[config.mk]
export PLATFORM = ihp-sg13g2
export DESIGN_NAME = ctrl_pipe_hazard
export DESIGN_NICKNAME = d
export VERILOG_FILES = /design/src/rtl/ctrl_pipe_hazard.sv
export SDC_FILE = /design/constraint.sdc
export NUM_CORES = 1
export LEC_CHECK = 0
export BUFFER_PORTS_ARGS = -buffer_cell sg13g2_buf_4
export CAP_MARGIN = 20
export CORE_MARGIN = 35
export CORE_UTILIZATION = 55
export DETAILED_ROUTE_END_ITERATION = 10
export PLACE_DENSITY = 0.83
export SKIP_CTS_REPAIR_TIMING = 1
export SYNTH_ARGS = -nofsm -noshare
export SYNTH_HDL_FRONTEND = slang
export SYNTH_SLANG_ARGS = --single-unit
[constraint.sdc]
create_clock -name clk -period 3.9 [get_ports clk]
set_clock_uncertainty 0.2 [all_clocks]
set_input_delay 0.39 -clock clk [delete_from_list [all_inputs] [get_ports clk]]
set_output_delay 0.39 -clock clk [all_outputs]
set_load 0.01 [all_outputs]
[src/rtl/ctrl_pipe_hazard.sv]
// ctrl_pipe_hazard
//   Carries decoded ID-stage controls through the ID/EX, EX/MEM and MEM/WB
//   stage registers, detects load-use hazards (stall + bubble) and taken
//   branches (flush), produces EX-stage forwarding selects, and keeps a
//   saturating count of inserted load-use bubbles.
// Ports
//   clk, reset                : rising-edge clock, synchronous active-high reset
//   id_*                      : decoded controls and register fields of the ID instruction
//   branch_taken              : branch/jump resolved taken in MEM
//   ex_*, mem_*, wb_*         : registered stage controls / register fields
//   pc_write, ifid_write      : 0 = hold PC / IF/ID (combinational)
//   ifid_flush                : 1 = zero IF/ID (combinational)
//   fwd_a, fwd_b              : 00 regfile, 10 from MEM, 01 from WB (combinational)
//   bubble_cnt                : load-use bubbles inserted, saturating
module ctrl_pipe_hazard #(
  parameter int unsigned RA_W    = 5,
  parameter int unsigned ALUOP_W = 2,
  parameter int unsigned CNT_W   = 16
) (
  input  logic               clk,
  input  logic               reset,
  input  logic               id_RegDst,
  input  logic               id_ALUSrc,
  input  logic               id_MemToReg,
  input  logic               id_RegWrite,
  input  logic               id_MemRead,
  input  logic               id_MemWrite,
  input  logic               id_Branch,
  input  logic [ALUOP_W-1:0] id_ALUOp,
  input  logic [RA_W-1:0]    id_rs,
  input  logic [RA_W-1:0]    id_rt,
  input  logic [RA_W-1:0]    id_rd,
  input  logic               branch_taken,
  output logic               ex_RegDst,
  output logic               ex_ALUSrc,
  output logic [ALUOP_W-1:0] ex_ALUOp,
  output logic [RA_W-1:0]    ex_rs,
  output logic [RA_W-1:0]    ex_rt,
  output logic               mem_MemRead,
  output logic               mem_MemWrite,
  output logic               mem_Branch,
  output logic [RA_W-1:0]    mem_write_reg,
  output logic               wb_RegWrite,
  output logic               wb_MemToReg,
  output logic [RA_W-1:0]    wb_write_reg,
  output logic               pc_write,
  output logic               ifid_write,
  output logic               ifid_flush,
  output logic [1:0]         fwd_a,
  output logic [1:0]         fwd_b,
  output logic [CNT_W-1:0]   bubble_cnt
);

  typedef struct packed {
    logic               RegDst;
    logic               ALUSrc;
    logic               MemToReg;
    logic               RegWrite;
    logic               MemRead;
    logic               MemWrite;
    logic               Branch;
    logic [ALUOP_W-1:0] ALUOp;
    logic [RA_W-1:0]    rs;
    logic [RA_W-1:0]    rt;
    logic [RA_W-1:0]    rd;
  } ex_t;

  typedef struct packed {
    logic            MemToReg;
    logic            RegWrite;
    logic            MemRead;
    logic            MemWrite;
    logic            Branch;
    logic [RA_W-1:0] wr;
  } mem_t;

  typedef struct packed {
    logic            MemToReg;
    logic            RegWrite;
    logic [RA_W-1:0] wr;
  } wb_t;

  // The all-zero value of each stage struct is the NOP encoding.
  ex_t              r_ex;
  mem_t             r_mem;
  wb_t              r_wb;
  logic [CNT_W-1:0] r_bubble_cnt;

  ex_t              w_id;
  mem_t             w_ex_to_mem;
  wb_t              w_mem_to_wb;
  logic             w_stall;
  logic             w_flush;

  function automatic logic [1:0] fwd_sel(
    input logic [RA_W-1:0] src,
    input logic            mem_rw,
    input logic [RA_W-1:0] mem_wr,
    input logic            wb_rw,
    input logic [RA_W-1:0] wb_wr
  );
    if (mem_rw && (mem_wr != '0) && (mem_wr == src)) return 2'b10;
    else if (wb_rw && (wb_wr != '0) && (wb_wr == src)) return 2'b01;
    else return 2'b00;
  endfunction

  always_comb begin
    w_id          = '0;
    w_id.RegDst   = id_RegDst;
    w_id.ALUSrc   = id_ALUSrc;
    w_id.MemToReg = id_MemToReg;
    w_id.RegWrite = id_RegWrite;
    w_id.MemRead  = id_MemRead;
    w_id.MemWrite = id_MemWrite;
    w_id.Branch   = id_Branch;
    w_id.ALUOp    = id_ALUOp;
    w_id.rs       = id_rs;
    w_id.rt       = id_rt;
    w_id.rd       = id_rd;

    w_ex_to_mem          = '0;
    w_ex_to_mem.MemToReg = r_ex.MemToReg;
    w_ex_to_mem.RegWrite = r_ex.RegWrite;
    w_ex_to_mem.MemRead  = r_ex.MemRead;
    w_ex_to_mem.MemWrite = r_ex.MemWrite;
    w_ex_to_mem.Branch   = r_ex.Branch;
    w_ex_to_mem.wr       = r_ex.RegDst ? r_ex.rd : r_ex.rt;

    w_mem_to_wb          = '0;
    w_mem_to_wb.MemToReg = r_mem.MemToReg;
    w_mem_to_wb.RegWrite = r_mem.RegWrite;
    w_mem_to_wb.wr       = r_mem.wr;
  end

  // Flush has priority: a load-use stall is suppressed when a branch is taken.
  assign w_flush = branch_taken;
  assign w_stall = r_ex.MemRead && (r_ex.rt != '0) &&
                   ((r_ex.rt == id_rs) || (r_ex.rt == id_rt)) && !branch_taken;

  always_ff @(posedge clk) begin
    if (reset) begin
      r_ex         <= '0;
      r_mem        <= '0;
      r_wb         <= '0;
      r_bubble_cnt <= '0;
    end else begin
      r_wb <= w_mem_to_wb;
      if (w_flush) begin
        r_ex  <= '0;
        r_mem <= '0;
      end else if (w_stall) begin
        r_ex  <= '0;
        r_mem <= w_ex_to_mem;
        if (r_bubble_cnt != '1) r_bubble_cnt <= r_bubble_cnt + CNT_W'(1);
      end else begin
        r_ex  <= w_id;
        r_mem <= w_ex_to_mem;
      end
    end
  end

  always_comb begin
    pc_write   = 1'b1;
    ifid_write = 1'b1;
    ifid_flush = 1'b0;
    fwd_a      = 2'b00;
    fwd_b      = 2'b00;
    if (!reset) begin
      pc_write   = !w_stall;
      ifid_write = !w_stall;
      ifid_flush = w_flush;
      fwd_a      = fwd_sel(r_ex.rs, r_mem.RegWrite, r_mem.wr, r_wb.RegWrite, r_wb.wr);
      fwd_b      = fwd_sel(r_ex.rt, r_mem.RegWrite, r_mem.wr, r_wb.RegWrite, r_wb.wr);
    end
  end

  assign ex_RegDst     = r_ex.RegDst;
  assign ex_ALUSrc     = r_ex.ALUSrc;
  assign ex_ALUOp      = r_ex.ALUOp;
  assign ex_rs         = r_ex.rs;
  assign ex_rt         = r_ex.rt;
  assign mem_MemRead   = r_mem.MemRead;
  assign mem_MemWrite  = r_mem.MemWrite;
  assign mem_Branch    = r_mem.Branch;
  assign mem_write_reg = r_mem.wr;
  assign wb_RegWrite   = r_wb.RegWrite;
  assign wb_MemToReg   = r_wb.MemToReg;
  assign wb_write_reg  = r_wb.wr;
  assign bubble_cnt    = r_bubble_cnt;

endmodule

### Word-level counts from Yosys, hierarchy flattened

Index checks and enable logic that the tools add are counted.

| storage, ports and cells | value |
|---|---|
| flip-flop bits (word level) | 57 |
| output and inout port bits | 52 |

| operators by class | value |
|---|---|
| mux-type cells | 9 |
| bitwise operators | 1 |
| equality and inequality tests | 7 |
| reduce and logical (&&, ||, !) cells | 18 |
| add/sub/neg operators | 1 |

Operator list:

| cell | count |
|---|---|
| $eq A5 B5 Y1 | 6 |
| $add A16 B1 Y16 const B | 1 |
| $ne A16 B16 Y1 const B | 1 |
| $reduce_bool A5 Y1 | 3 |
| $logic_and A1 B1 Y1 | 9 |
| $mux W2 | 4 |
| $mux W5 | 1 |
| $mux W1 | 4 |
| $reduce_and A3 Y1 | 1 |
| $reduce_or A3 Y1 | 1 |
| $logic_not A1 Y1 | 2 |
| $reduce_or A2 Y1 | 1 |
| $logic_or A1 B1 Y1 | 1 |
| $not A1 Y1 | 1 |

### Longest topological paths before layout

Gate-level depths: netlist of the first run.

| depth | value |
|---|---|
| depth in word-level cells | 6 |
| mapped depth | 9 |

### Least setup slack after synthesis of the first run

No wires, ideal clock.

| timing path | value |
|---|---|
| path type | input-to-output |
| start point | input id_rt[0] |
| end point | output pc_write |
| arrival | 1.163 ns |
| stages | 8 |
| path slack | 2.147 ns |
| required time | 3.310 ns |
| cell sequence | xor2_1 -> nor3_1 -> a22oi_1 -> buf_4 -> buf_2 -> nor2_1 -> nand2b_1 -> buf_1 |

| between the ends | value |
|---|---|
| word-level cells in the longest chain between the ends | 6 |

Ends and longest elaborated chain:

| element | line | RTL |
|---|---|---|
| start: declaration | 31 | `input logic [RA_W-1:0] id_rt,` |
| $eq A5 B5 Y1 | 138 | `((r_ex.rt == id_rs) \|\| (r_ex.rt == id_rt)) && !branch_taken;` |
| $logic_or A1 B1 Y1 | 138 |  |
| $logic_and A1 B1 Y1 | 137 | `assign w_stall = r_ex.MemRead && (r_ex.rt != '0) &&` |
| $logic_and A1 B1 Y1 | 138 |  |
| $logic_not A1 Y1 | n/a |  |
| $mux W1 | n/a |  |
| end: declaration | 46 | `output logic pc_write,` |

No other way between the ends.

### Worst setup path in the final report of the first run

| timing path | value |
|---|---|
| start point | input id_rt[0] |
| end point | output ifid_write |

| between the ends | value |
|---|---|
| word-level cells in the longest chain between the ends | 6 |

Ends and longest elaborated chain:

| element | line | RTL |
|---|---|---|
| $eq A5 B5 Y1 | 138 |  |
| $logic_or A1 B1 Y1 | 138 |  |
| $logic_and A1 B1 Y1 | 137 |  |
| $logic_and A1 B1 Y1 | 138 |  |
| $logic_not A1 Y1 | 170 | `ifid_write = !w_stall;` |
| $mux W1 | 168 | `if (!reset) begin` |
| end: declaration | 47 | `output logic ifid_write,` |

No other way between the ends.

==> results of run 1 <==
==> power by group through the flow <==
stage	sequential [W]	combinational, W	clock [W]
final	0.000813	0.0000802	0.000487
after global routing	0.000813	0.0000882	0.000519
after CTS	0.000813	0.0000669	0.000495
after detailed placement	0.000820	0.0000666	0
after global placement	0.000820	0.0000649	0
after floorplan	0.000817	0.0000391	0
==> layout by cell type, fill, tap and decap left out, drive strengths merged, types with 2 or more instances in the layout <==
master | Yosys | layout
dfrbpq | 57 | 57
and2 | 6 | 6
mux2 | 6 | 6
nor3 | 8 | 8
nor4 | 7 | 7
o21ai | 10 | 10
xor2 | 18 | 18
a21oi | 16 | 16
or3 | 9 | 9
nor2b | 15 | 15
or4 | 2 | 2
nand2b | 8 | 8
nor2 | 36 | 36
and4 | 5 | 5
buf | 30 | 108
tiehi | 1 | 57
nand2 | 9 | 9
nand3 | 8 | 8
inv | 32 | 39
dlygate4sd3 | 0 | 18
xnor2 | 12 | 12
nand4 | 8 | 8
==> cell families after synthesis <==
kind of cell    Yosys count  synth area share
mux                       6            0.0209
compound gates           28            0.0513
simple gates            123             0.222
buf+inv                  62            0.0841
flops                    57             0.537
other cells               1           0.00140
xor+xnor                 30            0.0837
==> worst max path at each step <==
| stage | start | endpoint | depth (start not counted) |
|---|---|---|---|
| 6_report | id_rt[0] | ifid_write | 8 |
| 5_1_grt | id_rt[0] | ifid_write | 8 |
| 3_3_place_gp | id_rt[0] | ex_rs[3] | 8 |
| 3_5_place_dp | id_rt[0] | ex_rt[3] | 8 |
| 2_1_floorplan | id_rt[0] | pc_write | 8 |
| 4_1_cts | ex_rt[2] | ifid_write | 6 |
==> routing by layer <==
metal	share of wire	wire length, um
Metal2	0.57	6620
Metal3	0.42	4860
Metal4	0.018	214
Metal5	0	0
==> tightest hold or removal path, cell delays in order <==
cell and delay [ns]:
sg13g2_buf_4 0.06, sg13g2_inv_1 0.03, sg13g2_nor2_1 0.03
==> cell type report <==
class                           instances  area (um2)  area share
Clock buffer                           17         392      0.0537
Clock inverter                          7        38.1     0.00522
Inverter                               32         174      0.0239
Multi-Input combinational cell        187        1960       0.269
Sequential cell                        57        2790       0.383
Tie cell                               57         414      0.0567
Timing Repair Buffer                  109        1520       0.208
==> through the flow <==
step / total power, W / instance area, um2 / hold WS (ns) / cells
finish: 0.00138 / 7290 / 0.0147 / 466
global route: 0.00142 / 7290 / -0.00275 / 466
CTS: 0.00137 / 7000 / -0.00695 / 448
detailed placement: 0.000887 / 6570 / 0.0494 / 424
global placement: 0.000885 / 6570 / 0.0489 / 424
floorplan: 0.000856 / 5610 / 0.0440 / 363
==> Flow_metrics.wiki, run 1 <==
{| class="wikitable"
! Metric !! Value
|-
| Status || complete, but fails checks
|-
| Violated checks || fanout limit
|-
| Synthesized area per cell || 16.9 um2
|-
| Class of the most critical setup path || in2out
|-
| Number of max-fanout violations in the final report || 1
|-
| Gpl congestion || 0.539
|-
| GRT Util Overall || 0.0541
|-
| Metal3 global-route usage || 0.0845
|-
| Minimum setup slack among reg-to-reg paths || 2.01 ns
|-
| Slowest Stage Delay on Critical Path || about 0.36 ns
|-
| Worst setup slack after placement || 1.92 ns
|-
| Number of sinks driven by the clock tree || 57
|-
| Final net count || 488
|-
| Synth area leader || sg13g2_dfrbpq_1
|-
| Library cell contributing the largest single delay on the critical path || sg13g2_dlygate4sd3_1
|-
| Syn Std Cell Area || about 5200 um2
|-
| Via count of the first global-routing pass || 2259
|-
| Yosys reg bits || 57
|-
| Die Footprint || approximately 28000 um2
|-
| Final TNS setup || 0 ns
|-
| Number of flip-flops in the largest register || 16
|-
| Startpoint of the worst register-to-register path || ex_rt[0]
|-
| I/O pin cnt || 79
|-
| Signal arrival time at the worst endpoint || 1.61 ns
|-
| Initial cell density of the core || 0.591
|-
| Die width || 167 um
|-
| Reported max-cap violation count || 0
|-
| Kind of cell adding the most delay to the critical path || buffers and inverters
|-
| Number of antenna cells inserted || 0
|-
| Area of the core region || 8800 um2
|-
| Number of failing hold endpoints at the final stage || 0
|-
| GR Util Metal4 || 0
|-
| Count of input and output buffers || 78
|-
| Final Max Slew Viols || 0
|-
| Vias per Instance || between 5 and 6
|-
| Filler cells || 323
|-
| Clock tree from TritonCTS || built
|-
| Buffers plus inverters on the worst setup path || 3
|-
| Switching portion of total power || 0.158
|-
| GR Metal2 Demand/Resource || 0.137
|-
| Util after Layout || 0.829
|-
| Max Fclk || 454 MHz
|-
| Slew headroom || 0.898
|-
| Final wirelength || 11.7 mm
|-
| Logic pwr share || 0.058
|-
| Area share of the leading cell type in the synthesized netlist || 0.537
|-
| Grt ovf || 0
|-
| Element type at the critical path end || primary output
|-
| Least setup slack across all paths after layout || between 1.5 and 2 ns
|-
| Gate count after technology mapping || a little over 300
|-
| Cell types with the largest area share after synthesis || sg13g2_dfrbpq_1, sg13g2_nor2_1, sg13g2_xor2_1, sg13g2_inv_1, sg13g2_xnor2_1
|-
| Placement row count || 24
|-
| Post-route fraction of the period consumed by the critical path || 0.565
|-
| Number of cells on the worst hold path || 3
|-
| Data required time of the worst path || 3.31 ns
|-
| HP Start || id_RegWrite
|-
| Via count || 2349
|-
| Die Height || 167 um
|-
| Fraction of power consumed by sequential logic || 0.589
|-
| Most numerous cell in the Yosys netlist || sg13g2_dfrbpq_1
|-
| Setup violators final || 0
|-
| Number of cells on the worst reg-to-reg path || 7
|-
| RR Endpoint || ex_rt[1]
|-
| Clock insertion delay at the later pin of the skew report || around 0.33 ns
|-
| Number of distinct standard cells referenced by the synthesized netlist || 31
|-
| CP most frequent cell || sg13g2_buf_4
|-
| Unrepaired setup endpoints after global routing || false
|-
| Final routed DRC violation total || 0
|-
| Crit path launch type || input pin
|-
| Number of warnings printed during yosys synthesis || 1
|-
| Number of buffers inserted during clock tree synthesis || 17
|-
| Most used standard cells in the synthesized netlist || sg13g2_dfrbpq_1, sg13g2_nor2_1, sg13g2_inv_1
|-
| Cell chosen for the clock root || sg13g2_buf_4
|-
| Proportion of power drawn by the clock network || 0.353
|-
| Post-layout minimum cycle time || 2.20 ns
|-
| Highest ir drop seen on vdd || ~1.8 mV
|-
| CTS clk-pin slew, worst paths || 0.03 ns
|-
| Pin count of the biggest net entering global routing || 17
|-
| Layer with the highest usage || Metal2
|-
| Power Internal || 0.00116 W
|-
| Fraction of layout cells with a size suffix above 1 || 0.215
|-
| HP Class || in2reg
|-
| TritonRoute pass-1 iters || 4
|-
| Net switching power || approximately 0.00022 W
|-
| Remaining antenna violation count || 0
|-
| Cell leakage power || about 160 nW
|-
| Level count of the clock H-tree || 4
|-
| Routed length per placed instance || 25.1 um
|-
| Number of well taps || 0
|-
| Dominant synthesized flop cell || sg13g2_dfrbpq_1
|-
| Number of DRC violations after detailed-routing iteration 0 || 165
|-
| Global-route wire length before repair || 16.5 mm
|-
| Max FO, Critical Path || 6
|-
| Sequential fraction of the synthesis area || 0.537
|-
| Antenna violations before repair || 0
|-
| End of the worst hold path || r_ex[20]
|-
| Transition time at the pin with the least slew margin || 0.257 ns
|-
| Growth of design area from synthesis to finish || 40.3%
|-
| Final HPWL DP || roughly 9.0 mm
|-
| Number of buffers between clock root and the deepest sink || 2
|-
| Power Dens Cells || 189 nW/um2
|-
| Crit path cell chain || dlygate4sd3_1 > buf_4 > xor2_1 > nor3_1 > a22oi_1 > nor2_1 > nand2b_1 > buf_4
|}
(Power assumes the default switching activity.)
==> run 2: changes to the inputs <==
Settings changed: CORE_UTILIZATION 55 to 48, PLACE_DENSITY 0.83 to 0.77.
Clock period 3.9 ns to 2 ns, I/O delays scaled along.
==> Flow_metrics.wiki, run 2 (synthesis results as in run 1) <==
{| class="wikitable"
! Metric !! Value
|-
| Status || complete, but fails checks
|-
| Violated checks || fanout limit
|-
| Number of buffers between clock root and the deepest sink || 2
|-
| Final wirelength || 12.1 mm
|-
| Die width || about 170 um
|-
| Util after Layout || 0.731
|-
| Number of flip-flops in the largest register || 16
|-
| TritonRoute pass-1 iters || 4
|-
| Crit path launch type || input pin
|-
| HP Class || reg2reg
|-
| Number of instances in the placed design || 425
|-
| Element type at the critical path end || primary output
|-
| Vias per Instance || 5.03
|-
| Final HPWL DP || 9.15 mm
|-
| Clock insertion delay at the later pin of the skew report || 0.32 ns
|-
| Number of failing hold endpoints at the final stage || 0
|-
| Final net count || 498
|-
| Number of buffers inserted during clock tree synthesis || 17
|-
| Via count of the first global-routing pass || 2310
|-
| Signal arrival time at the worst endpoint || 1.49 ns
|-
| Number of antenna cells inserted || 0
|-
| Count of input and output buffers || between 70 and 80
|-
| Setup violators final || 0
|-
| Max Fclk || 530 MHz
|-
| Die Footprint || 30300 um2
|-
| Cell leakage power || 230 nW
|-
| Number of well taps || 0
|-
| RR Endpoint || bubble_cnt[5]
|-
| Level count of the clock H-tree || 4
|-
| Commonest cells after routing, fill and taps aside || sg13g2_buf_4, sg13g2_tiehi, sg13g2_dfrbpq_1
|-
| Post-route fraction of the period consumed by the critical path || 0.943
|-
| Growth of design area from synthesis to finish || 43.3%
|-
| Data required time of the worst path || 1.60 ns
|-
| Number of cells on the worst hold path || 1
|-
| Highest ir drop seen on vdd || 3.70 mV
|-
| Placement row count || 26
|-
| I/O pin cnt || 79
|-
| Final routed DRC violation total || 0
|-
| Slew headroom || 0.903
|-
| Remaining antenna violation count || 0
|-
| Power, Total || ~0.0027 W
|-
| Gpl congestion || 0.526
|-
| Global-route wire length before repair || between 15 and 20 mm
|-
| Cell chosen for the clock root || sg13g2_buf_4
|-
| Pin count of the biggest net entering global routing || 17
|-
| Area of the core region || 10200 um2
|-
| GRT Util Overall || 0.0491
|-
| Via count || about 2400
|-
| Worst setup slack after placement || approximately 0.31 ns
|-
| Die Height || 174 um
|-
| Total placed instance area || 6580 um2
|-
| HP Start || r_ex[17]
|-
| Clock tree from TritonCTS || built
|-
| CTS clk-pin slew, worst paths || about 0.030 ns
|-
| First element of the critical path || id_rt[4]
|-
| Antenna violations before repair || 0
|-
| Final Max Slew Viols || 0
|-
| Number of max-fanout violations in the final report || 1
|-
| Initial cell density of the core || 0.510
|-
| Number of cells on the worst reg-to-reg path || 7
|-
| Most frequent standard cell in the layout excluding fill and tap cells || sg13g2_buf_4
|-
| Minimum setup slack among reg-to-reg paths || 0.32 ns
|-
| Transition time at the pin with the least slew margin || 0.244 ns
|-
| Fraction of layout cells with a size suffix above 1 || 0.212
|-
| Class of the most critical setup path || in2out
|-
| Max FO, Critical Path || 8
|-
| Post-layout minimum cycle time || 1.89 ns
|-
| Least setup slack across all paths after layout || approximately 0.11 ns
|-
| Power Dens Cells || 361 nW/um2
|-
| Number of sinks driven by the clock tree || 57
|-
| Startpoint of the worst register-to-register path || ex_rt[4]
|-
| Summed area of non-filler cells in the final layout || 7450 um2
|-
| End of the worst hold path || mem_Branch
|-
| Routed length per placed instance || 25.4 um
|-
| Number of DRC violations after detailed-routing iteration 0 || 119
|-
| Filler-free cell count of the finished design || approximately 480
|-
| Grt ovf || 0
|-
| Reported max-cap violation count || 0
|}
run 2: worst max-delay path by stage:
stage                    end  slack [ns]
4_1_cts           ifid_write         0.1
3_3_place_gp   bubble_cnt[3]        0.42
2_1_floorplan       pc_write        0.57
6_report          ifid_write        0.11
5_1_grt           ifid_write      -0.002
3_5_place_dp   bubble_cnt[5]        0.31
run 2: stage by stage:
stage                     hold WS (ns)  TNS [ns]
after global placement          0.0451         0
final                           0.0539         0
after detailed placement        0.0477         0
after global routing            0.0625  -0.00414
after floorplan                 0.0440         0
after CTS                       -0.197         0
run 2: power by group:
group / switching [W] / total [W] / internal (W)
combinational: 0.0000746 / 0.000170 / 0.0000956
sequential: 0.0000146 / 0.00158 / 0.00157
clock: 0.000327 / 0.000938 / 0.000611
run 2: routing by layer:
metal / part of all wire / wire length [um] / vias to the layer above / track usage
Metal1: - / - / 1307 / -
Metal2: 0.58 / 7020 / 1053 / 0.127
Metal3: 0.41 / 4910 / 33 / 0.0748
Metal4: 0.013 / 153 / 2 / 0
Metal5: 0.00050 / 6 / - / 0
run 2: area by class of cell:
| type | count | area [um2] |
|---|---|---|
| flip-flops and latches | 57 | 2790 |
| fillers | 448 | 2740 |
| multi-input cells | 187 | 1960 |
| repair buffers | 119 | 1670 |
| tie cells | 57 | 414 |
| clock buffers | 17 | 392 |
| inverters | 32 | 174 |
| clock inverters | 7 | 38.1 |
run 2: worst max-delay path, cell delays in order:
cell	delay, ns
sg13g2_dlygate4sd3_1	0.37
sg13g2_buf_4	0.09
sg13g2_xor2_1	0.09
sg13g2_nor3_1	0.12
sg13g2_a22oi_1	0.12
sg13g2_buf_1	0.16
sg13g2_nor2_1	0.11
sg13g2_nand2b_1	0.11
sg13g2_buf_4	0.11
==> run 3: changes to the inputs <==
Settings changed: CORE_UTILIZATION 48 to 50, CTS_BUF_LIST set to sg13g2_buf_8, PLACE_DENSITY 0.77 to 0.8.
==> Flow_metrics.wiki, run 3 (synthesis results as in run 1) <==
{| class="wikitable"
! Metric !! Value
|-
| Status || complete, but fails checks
|-
| Violated checks || fanout limit
|-
| Area occupied by multi-input gates || 1960 um2
|-
| Gpl congestion || between 0.5 and 0.6
|-
| CTS clk-pin slew, worst paths || 0.03 ns
|-
| Most frequent standard cell in the layout excluding fill and tap cells || sg13g2_buf_4
|-
| Max Fclk || 541 MHz
|-
| Signal arrival time at the worst endpoint || approximately 1.5 ns
|-
| Number of cells on the worst hold path || 1
|-
| Area of the core region || 10000 um2
|-
| Die Footprint || 29600 um2
|-
| RR Endpoint || bubble_cnt[13]
|-
| Minimum setup slack among reg-to-reg paths || 0.35 ns
|-
| I/O pin cnt || 79
|-
| Power Dens Cells || 365 nW/um2
|-
| Class of the most critical setup path || in2out
|-
| Growth of design area from synthesis to finish || 42.6%
|-
| Placement row count || 26
|-
| Die width || 172 um
|-
| Die Height || between 150 and 200 um
|-
| Slew headroom || 0.878
|-
| Highest ir drop seen on vdd || 8.66 mV
|-
| Initial cell density of the core || 0.520
|-
| CP most frequent cell || sg13g2_buf_4
|-
| Number of antenna cells inserted || 0
|-
| Crit path launch type || input pin
|-
| Data required time of the worst path || 1.60 ns
|-
| Area taken by flip-flops and latches || 2790 um2
|-
| Filler cells || between 400 and 500
|-
| TritonRoute pass-1 iters || 4
|-
| Max FO, Critical Path || 8
|-
| Crit path cell chain || dlygate4sd3_1 > buf_4 > xor2_1 > nor3_1 > a22oi_1 > nor2_1 > nand2b_1 > buf_4
|-
| Reported max-cap violation count || 0
|-
| Startpoint of the worst register-to-register path || ex_rt[0]
|-
| Via count of the first global-routing pass || roughly 2400
|-
| Number of DRC violations after detailed-routing iteration 0 || 110
|-
| Setup violators final || 0
|-
| Number of sinks driven by the clock tree || 57
|-
| Global-route wire length before repair || 16.4 mm
|-
| HP Start || r_ex[17]
|-
| Number of instances in the placed design || 424
|-
| Final routed DRC violation total || 0
|-
| Final-layout worst hold slack || ~0.059 ns
|-
| Clock tree from TritonCTS || built
|-
| Clock insertion delay at the later pin of the skew report || between 0.2 and 0.25 ns
|-
| Count of input and output buffers || 78
|-
| Fraction of layout cells with a size suffix above 1 || 0.211
|-
| Level count of the clock H-tree || 4
|-
| Number of cells on the worst reg-to-reg path || 6
|-
| GRT Util Overall || 0.0527
|-
| Number of max-fanout violations in the final report || 1
|-
| Final HPWL DP || between 9 and 10 mm
|-
| Library cell contributing the largest single delay on the critical path || sg13g2_dlygate4sd3_1
|-
| Post-route fraction of the period consumed by the critical path || 0.924
|-
| Via count || 2360
|-
| Number of buffers inserted during clock tree synthesis || 17
|-
| Routed length per placed instance || 24.7 um
|-
| Final Max Slew Viols || 0
|-
| Antenna violations before repair || 0
|-
| Number of buffers between clock root and the deepest sink || 2
|-
| Cell chosen for the clock root || sg13g2_buf_8
|-
| Cell leakage power || 220 nW
|-
| Filler-free cell count of the finished design || 473
|-
| Final net count || 495
|-
| Element type at the critical path end || primary output
|-
| Number of flip-flops in the largest register || 16
|-
| HP Class || reg2reg
|-
| Final TNS setup || 0 ns
|-
| End of the worst hold path || mem_Branch
|-
| Slowest Stage Delay on Critical Path || 0.36 ns
|-
| Vias per Instance || between 4 and 5
|-
| Transition time at the pin with the least slew margin || 0.307 ns
|-
| Grt ovf || 0
|-
| Post-layout minimum cycle time || 1.85 ns
|-
| Final wirelength || 11.7 mm
|-
| Pin count of the biggest net entering global routing || 17
|-
| Remaining antenna violation count || 0
|-
| Number of well taps || 0
|-
| Number of failing hold endpoints at the final stage || 0
|-
| Unrepaired setup endpoints after global routing || false
|-
| Commonest cells after routing, fill and taps aside || sg13g2_buf_4, sg13g2_dfrbpq_1, sg13g2_tiehi
|}
==> run 3: worst max-delay path by stage <==
stage,to,slack [ns],from,cells after the start
detailed placement,ex_ALUSrc,0.35,ex_rt[0],6
global route,pc_write,0.03,id_rt[0],8
global placement,ex_RegDst,0.41,ex_rt[4],6
CTS,pc_write,0.26,ex_rt[0],6
floorplan,pc_write,0.57,ex_rt[0],8
finish,pc_write,0.15,id_rt[0],8
==> run 3: power breakdown <==
part	total (W)	internal, W	switching, W
logic	0.000166	0.0000932	0.0000726
clock network	0.000954	0.000626	0.000327
registers	0.00159	0.00157	0.0000146
==> run 3: worst max-delay path: cells and delay by family <==
kind	cells	cell delay, ns
xor gates and xnor gates	1	0.09
AOI/OAI and AO/OA	1	0.23
buffers and inverters	3	0.54
and+or+nand+nor	3	0.38
==> run 3: final cells by class <==
cell class / count / share of cell area
flip-flops and latches: 57 / 0.376
multi-input cells: 187 / 0.265
clock buffers: 17 / 0.0541
repair buffers: 116 / 0.220
clock inverters: 7 / 0.00514
inverters: 32 / 0.0235
tie cells: 57 / 0.0558
==> run 3: per-layer routing <==
metal	routed length, um	GRT usage
Metal4	342	0.00243
Metal5	0	0
Metal3	4830	0.0792
Metal2	6500	0.135
==> run 3: per-stage QoR <==
step | setup slack (ns) | cell area [um2] | util | total power, W
2_1_floorplan | 0.570 | 5610 | - | 0.00167
3_3_place_gp | 0.414 | 6570 | 0.657 | 0.00173
3_5_place_dp | 0.348 | 6570 | 0.657 | 0.00173
4_1_cts | 0.258 | 7010 | 0.701 | 0.00268
5_1_grt | 0.0311 | 7420 | 0.742 | 0.00279
6_report | 0.152 | 7420 | 0.742 | 0.00271
